<file path="src/rtl/avl_shim_elastic.sv">
// Elastic FWFT beat FIFO between a NoC depacketizer with ready latency and a same-cycle-ready sink.
// Backpressure is registered; beats that arrive with the FIFO full and no pop are dropped and flagged.
module avl_shim_elastic #(
  parameter int AVL_DATA_WIDTH = 512,
  parameter int WIDTH_PKT      = AVL_DATA_WIDTH + 1 + 1 + 32,
  parameter int NUM_LANES      = 4,
  parameter int DEPTH          = 8,
  parameter int READY_LATENCY  = 2
) (
  input  logic                       clk,
  input  logic                       rst,
  input  logic [WIDTH_PKT-1:0]       noc_data_in,
  input  logic [NUM_LANES-1:0]       noc_valid_in,
  input  logic [NUM_LANES-1:0]       noc_sop_in,
  input  logic [NUM_LANES-1:0]       noc_eop_in,
  output logic                       noc_ready_out,
  output logic [WIDTH_PKT-1:0]       noc_data_out,
  output logic [NUM_LANES-1:0]       noc_valid_out,
  output logic [NUM_LANES-1:0]       noc_sop_out,
  output logic [NUM_LANES-1:0]       noc_eop_out,
  input  logic                       noc_ready_in,
  output logic [$clog2(DEPTH+1)-1:0] fill_level,
  output logic                       overflow_err
);

  localparam int CW = $clog2(DEPTH + 1);
  localparam int PW = (DEPTH > 1) ? $clog2(DEPTH) : 1;
  localparam int NL = NUM_LANES;
  localparam int EW = WIDTH_PKT + 3 * NL;
  localparam logic [CW-1:0] FULL   = CW'(DEPTH);
  localparam logic [CW-1:0] THRESH = CW'(DEPTH - READY_LATENCY - 1);
  localparam logic [PW-1:0] LAST   = PW'(DEPTH - 1);

  generate
    if ((READY_LATENCY < 0) || (DEPTH < READY_LATENCY + 1)) begin : g_bad_cfg
      $error("avl_shim_elastic: DEPTH must be at least READY_LATENCY+1");
    end
  endgenerate

  logic [EW-1:0] mem_q [DEPTH];
  logic [PW-1:0] wr_ptr_q, wr_ptr_d;
  logic [PW-1:0] rd_ptr_q, rd_ptr_d;
  logic [CW-1:0] count_q, count_d;
  logic          ready_q, ready_d;
  logic          ovf_q, ovf_d;
  logic          push, pop, push_ok;
  logic [EW-1:0] head;

  always_comb begin
    push     = |noc_valid_in;
    pop      = (count_q != '0) && noc_ready_in;
    // A full FIFO can still take a beat when the head leaves in the same cycle.
    push_ok  = push && ((count_q != FULL) || pop);
    wr_ptr_d = wr_ptr_q;
    rd_ptr_d = rd_ptr_q;
    count_d  = count_q;
    if (push_ok) wr_ptr_d = (wr_ptr_q == LAST) ? '0 : wr_ptr_q + PW'(1);
    if (pop)     rd_ptr_d = (rd_ptr_q == LAST) ? '0 : rd_ptr_q + PW'(1);
    case ({push_ok, pop})
      2'b10:   count_d = count_q + CW'(1);
      2'b01:   count_d = count_q - CW'(1);
      default: count_d = count_q;
    endcase
    ovf_d   = ovf_q | (push & ~push_ok);
    // Leave READY_LATENCY+1 free slots for beats already in flight.
    ready_d = (count_d <= THRESH);
  end

  always_ff @(posedge clk) begin
    if (rst) begin
      wr_ptr_q <= '0;
      rd_ptr_q <= '0;
      count_q  <= '0;
      ready_q  <= 1'b0;
      ovf_q    <= 1'b0;
    end else begin
      wr_ptr_q <= wr_ptr_d;
      rd_ptr_q <= rd_ptr_d;
      count_q  <= count_d;
      ready_q  <= ready_d;
      ovf_q    <= ovf_d;
    end
  end

  always_ff @(posedge clk) begin
    if (!rst && push_ok) mem_q[wr_ptr_q] <= {noc_data_in, noc_valid_in, noc_sop_in, noc_eop_in};
  end

  always_comb begin
    head          = mem_q[rd_ptr_q];
    noc_data_out  = head[EW-1 -: WIDTH_PKT];
    noc_valid_out = (count_q != '0) ? head[3*NL-1 -: NL] : '0;
    noc_sop_out   = head[2*NL-1 -: NL];
    noc_eop_out   = head[NL-1:0];
  end

  assign noc_ready_out = ready_q;
  assign fill_level    = count_q;
  assign overflow_err  = ovf_q;

endmodule

</file>
<file path="config.mk">
export PLATFORM = ihp-sg13g2
export DESIGN_NAME = avl_shim_elastic
export DESIGN_NICKNAME = d
export VERILOG_FILES = /design/src/rtl/avl_shim_elastic.sv
export SDC_FILE = /design/constraint.sdc
export NUM_CORES = 2
export LEC_CHECK = 0
export BUFFER_PORTS_ARGS = -buffer_cell sg13g2_buf_4
export CORE_MARGIN = 20
export CORE_UTILIZATION = 30
export CTS_CLUSTER_DIAMETER = 40
export DETAILED_ROUTE_END_ITERATION = 8
export PLACE_DENSITY = 0.45
export SYNTH_ARGS = -nofsm -noshare
export SYNTH_HDL_FRONTEND = slang
export SYNTH_MEMORY_MAX_BITS = 65536
export SYNTH_SLANG_ARGS = --single-unit
</file>
<file path="constraint.sdc">
create_clock -name clk -period 1.4 [get_ports clk]
set_input_delay 0.07 -clock clk [delete_from_list [all_inputs] [get_ports clk]]
set_output_delay 0.07 -clock clk [all_outputs]
set_load 0.005 [all_outputs]
</file>
---- Word level (Yosys, flattened, before mapping) ----
Memories as Yosys holds them, arrays and structs flattened. A register that Yosys moved wholly into a read port is not among the register bits.
Cells that the tools add are included.
cells by class
  multiplexer cells ....................... 8
  order comparisons ....................... 1
  bitwise logic cells ..................... 3
  add/subtract/negate cells ............... 4
  equal/unequal tests ..................... 5
  reduce and logical (&&, ||, !) cells .... 7
operator list
  kind                                                                               count
  3-bit 2-to-1 mux                                                                   4
  4-bit case mux with 2 select lines                                                 1
  3-bit by 1-bit adder with 3-bit output (second input constant)                     2
  3-bit == test (second input constant)                                              2
  4-bit by 1-bit adder with 4-bit output (second input constant)                     1
  4-bit by 3-bit less-or-equal comparator with 1-bit output (second input constant)  1
  4-bit 2-to-1 mux                                                                   1
  4-bit != test (second input constant)                                              1
  4-bit nonzero test                                                                 1
  4-bit OR reduction                                                                 1
  4-bit by 1-bit subtractor with 4-bit output (second input constant)                1
  1-bit logical AND                                                                  3
  2-bit by 1-bit == test with 1-bit output (second input constant)                   1
  2-bit == test (second input constant)                                              1
  1-bit 2-to-1 mux                                                                   2
  1-bit AND                                                                          1
  1-bit zero test                                                                    1
  1-bit logical OR                                                                   1
  1-bit inverter                                                                     1
  1-bit OR                                                                           1
storage, ports and cells
  register bits ........................... 12
  input bits .............................. 561
  word-level logic and storage cells ...... 34
  output and inout bits ................... 564
  RAM bits ................................ 4464
  memories ................................ 1
memories
  name   words  bits a word  rd ports  clocked after memory_dff  wr ports  line  RTL
  mem_q  8      558          1         1                         1         40    logic [EW-1:0] mem_q [DEPTH];

---- Depth between registers and ports, before layout ----
  depth after elaboration ................. 7
  mapped depth ............................ 10
  gate-level depth less buffers ........... 4

---- Worst setup path before layout ----
No wires, ideal clock.
  path kind ............................... reg2reg
  from .................................... reg count_q[3] (netlist: fill_level[3])
  to ...................................... mem mem_q[1][397] (netlist bit)
  arrival time ............................ 1.248 ns
  buffers on the path ..................... 6
  stages on the path, launching flop included .. 11
  setup slack ............................. 0.030 ns
  setup time .............................. 0.122 ns
  required time ........................... 1.278 ns
  clock period less this slack ............ 1.370 ns
  path through ............................ dfrbpq_1 -> buf_2 -> nor2b_1 -> a21o_2 -> buf_8 -> nor4_2 -> buf_8 -> buf_16 -> buf_16 -> buf_16 -> mux2_1
on the way
  cells in the longest elaborated chain, start to end .. 7
  elaborated cells between the ends (all ways) .. 8
  those cells by class .................... eq/ne (1); mux (2); reduce/logical (5)
ends and longest elaborated chain
  item                                      line  RTL
  start: declaration                        43    logic [CW-1:0] count_q, count_d;
  start signal: assignment                  79    count_q <= count_d;
  4-bit nonzero test                        51    pop = (count_q != '0) && noc_ready_in;
  1-bit logical AND                         51
  1-bit logical OR *                        53    push_ok = push && ((count_q != FULL) || pop);
  1-bit logical AND *                       53
  1-bit logical AND *                       86    if (!rst && push_ok) mem_q[wr_ptr_q] <= {noc_data_in, noc_valid_in, noc_sop_in, noc_eop_in};
  1-bit 2-to-1 mux *                        86
  1-bit 2-to-1 mux (not written as such) *  86
  end: declaration                          40
Mark *: on every way between the ends. The rest lies on a longest branch, timed or not.

==> impl_metrics.tcl <==
set metrics [dict create \
    worstPathRequired_ns 1.33 \
    final_area_um2 535000 \
    coreArea_um2 1250000 \
    path_common_cell "buf_8" \
    path_class "reg -> out" \
    top_layer "Metal5" \
    ir_drop_mv 27.1 \
    p_leak_nw 50100 \
    grt_pass1_vias 136000 \
    finalSetupViolCount 5024 \
    drc 0 \
    area_delta_synth_final_pct 42.0 \
    drtIter0Drc 3421 \
    fin_ws_ns -0.605 \
    cts-root-buf "buf_16" \
    initial_utilization 0.302 \
    crit_path_max_incr_delay_ns 0.25 \
    wirelength_mm 867 \
    slew_headroom 0.864 \
    final-max-slew-violation-count 0 \
    clock-skew-final_ns 0.0401 \
    portBuffers 1124 \
    synth.most_common_cell "mux2_1" \
    clockBufferDepth 5 \
    gr-total-overflow 0 \
    grt_use_total 0.0813 \
    rows 295 \
    drv_fanout 5 \
    grt_antenna_before_repair 156 \
    critPathSlowestCell "mux4_1" \
    totalPowerFinal_mw 541 \
    cts_tree "done" \
    die_area_um2 1350000 \
    synth_seq_cells 4479 \
    r2r_slack_ns -0.30 \
    ant_nets 0 \
    r2r_start "fill_level[3]" \
    yosysTopAreaCell "dfrbpq_1" \
    path_clk_slew_ns 0.02 \
    hpwl_mm 648 \
    synth_ff_type "dfrbpq_1" \
    worstRegToRegCells 8 \
    worstPathMaxFanout 8 \
    min_period_ns 2.00 \
    vias 117000 \
    cts_buffers 1584 \
    yosysUniqueCellTypes 31 \
    die_y_mm 1.16 \
    critPathLaunchType "flip-flop" \
    io_pins 1125 \
    critPathCaptureType "output port" \
    maxCapViolations 0 \
    crit_arrival_ns 1.93 \
    synth-seq-area-share 0.583 \
    nets 21300 \
    finalNonFillerCells 21600 \
    dpl-instance-area_um2 434000 \
    tightest_slew_ns 0.342 \
    detail_route.wl_per_cell_um 40.1 \
    dr_wl_metal4_mm 3.24 \
    fill_cells 69800 \
    holdWs_ns 0.312 \
    dp.cells 18000 \
    cts_num_sinks 4479 \
    grt_max_degree 17 \
    power_density_nw_per_um2 1010 \
    violations "max-fanout violations, negative setup slack" \
    min_from "mem_q[2][422]" \
    metal2_length_mm 447 \
    taps 0 \
    min_path_cells 1 \
    hold_path_class "reg -> reg" \
    fmax_mhz 499 \
    gp_congestion 0.545 \
    drive_gt1_frac 0.219 \
    status "finished with violations" \
    synth_area_leaders "dfrbpq_1 (58%), mux2_1 (24%), mux4_1 (11%)" \
    ys_top_cells_by_count "mux2_1 (5,019), dfrbpq_1 (4,479), mux4_1 (1,116)" \
    path_cells "buf_8 > buf_8 > buf_8 > buf_8 > buf_4 > mux4_1 > mux2_1 > buf_4" \
    yosys_warnings 1 \
    syn_area_per_cell_um2 31.1 \
    grt_pass1_wl_mm 1230 \
    via_per_inst 5.43 \
    synthCells 12100 \
    die-width_mm 1.16 \
    rsz0062_at_grt "true" \
    hold_viol 0 \
    metal3WireLength_mm 415 \
    htree_levels 8 \
    period_share 1.43 \
    first_pass_iters 4 \
    synth_top_cell_area_share 0.583 \
    synth_area_um2 377000 \
    insertion_delay_ns 0.63 \
]
## registers in the layout (all words and copies together) (netlist names), named ones only
| signal | flops |
|---|---|
| rd_ptr_q | 3 |
| noc_ready_out | 1 |
| mem_q | 4464 |
| wr_ptr_q | 3 |
| overflow_err | 1 |
| fill_level | 4 |
## metrics by stage
step                TNS [ns]  setup slack (ns)  utilization
floorplan                  0            0.0303            -
global placement    -1312.12            -0.572        0.347
detailed placement  -1224.46            -0.551        0.347
CTS                 -1264.66             -1.12        0.428
global route        -1564.68             -1.15        0.428
finish              -1676.17            -0.605        0.428
## path summary, 6_finish.rpt
check,endpoint
setup / recovery,noc_data_out[198]
hold / removal,mem_q[2][422]
setup reg to reg,mem_q[1][19]
hold reg to reg,mem_q[2][422]
## cells in the final DEF (no fill, tap or decap), drive strengths merged, types with 5 or more instances in the layout
cell	count
dlygate4sd3	1117
dfrbpq	4479
buf	4618
inv	704
tiehi	4479
nor2	12
nand2	12
antennanp	13
mux2	5019
nor3	5
nand3	8
a21oi	12
mux4	1116
nand2b	6
## kinds of logic after synthesis
logic type                synth area share
muxes                                0.355
buffers and inverters               0.0603
other                            0.0000193
xor gates and xnor gates          0.000154
AOI/OAI and AO/OA                 0.000593
and+or+nand+nor                    0.00156
DFF                                  0.583
## power by group
part / switching, mW / internal (mW) / total (mW)
Combinational: 22.1 / 41.1 / 63.2
Clock: 63.5 / 177 / 240
Sequential: 12.9 / 224 / 237
Total: 98.5 / 443 / 541
## layer usage
| metal | GRT usage | vias to the layer above |
|---|---|---|
| Metal5 | 0 | - |
| Metal4 | 0.000107 | 206 |
| Metal3 | 0.145 | 551 |
| Metal2 | 0.183 | 52700 |
| Metal1 | - | 63900 |
## worst max-delay path: cells and delay by family (launching register included)
kind     cells  cell delay (ns)
buf+inv      6             0.69
flops        1             0.21
mux          2             0.40
## what timing repair did
| action | 4_1_cts | 5_1_grt |
|---|---|---|
| setup buffers | 5 | 9 |
| hold endpoints to repair | 4479 | 0 |
| setup endpoints to repair | 4737 | 4973 |
| resized for setup | 140 | 89 |
| hold buffers | 1117 | 0 |
## final cells by class
| cell class | instances | area [um2] | area share |
|---|---|---|---|
| Clock inverter | 699 | 4690 | 0.00877 |
| Antenna cell | 13 | 70.8 | 0.000132 |
| Timing Repair Buffer | 3967 | 66500 | 0.124 |
| Sequential cell | 4479 | 219000 | 0.410 |
| Tie cell | 4479 | 32500 | 0.0608 |
| Inverter | 5 | 27.2 | 0.0000509 |
| Multi-Input combinational cell | 6219 | 135000 | 0.252 |
| Clock buffer | 1768 | 76700 | 0.144 |
No activity file was read; power rests on OpenSTA's default activity.
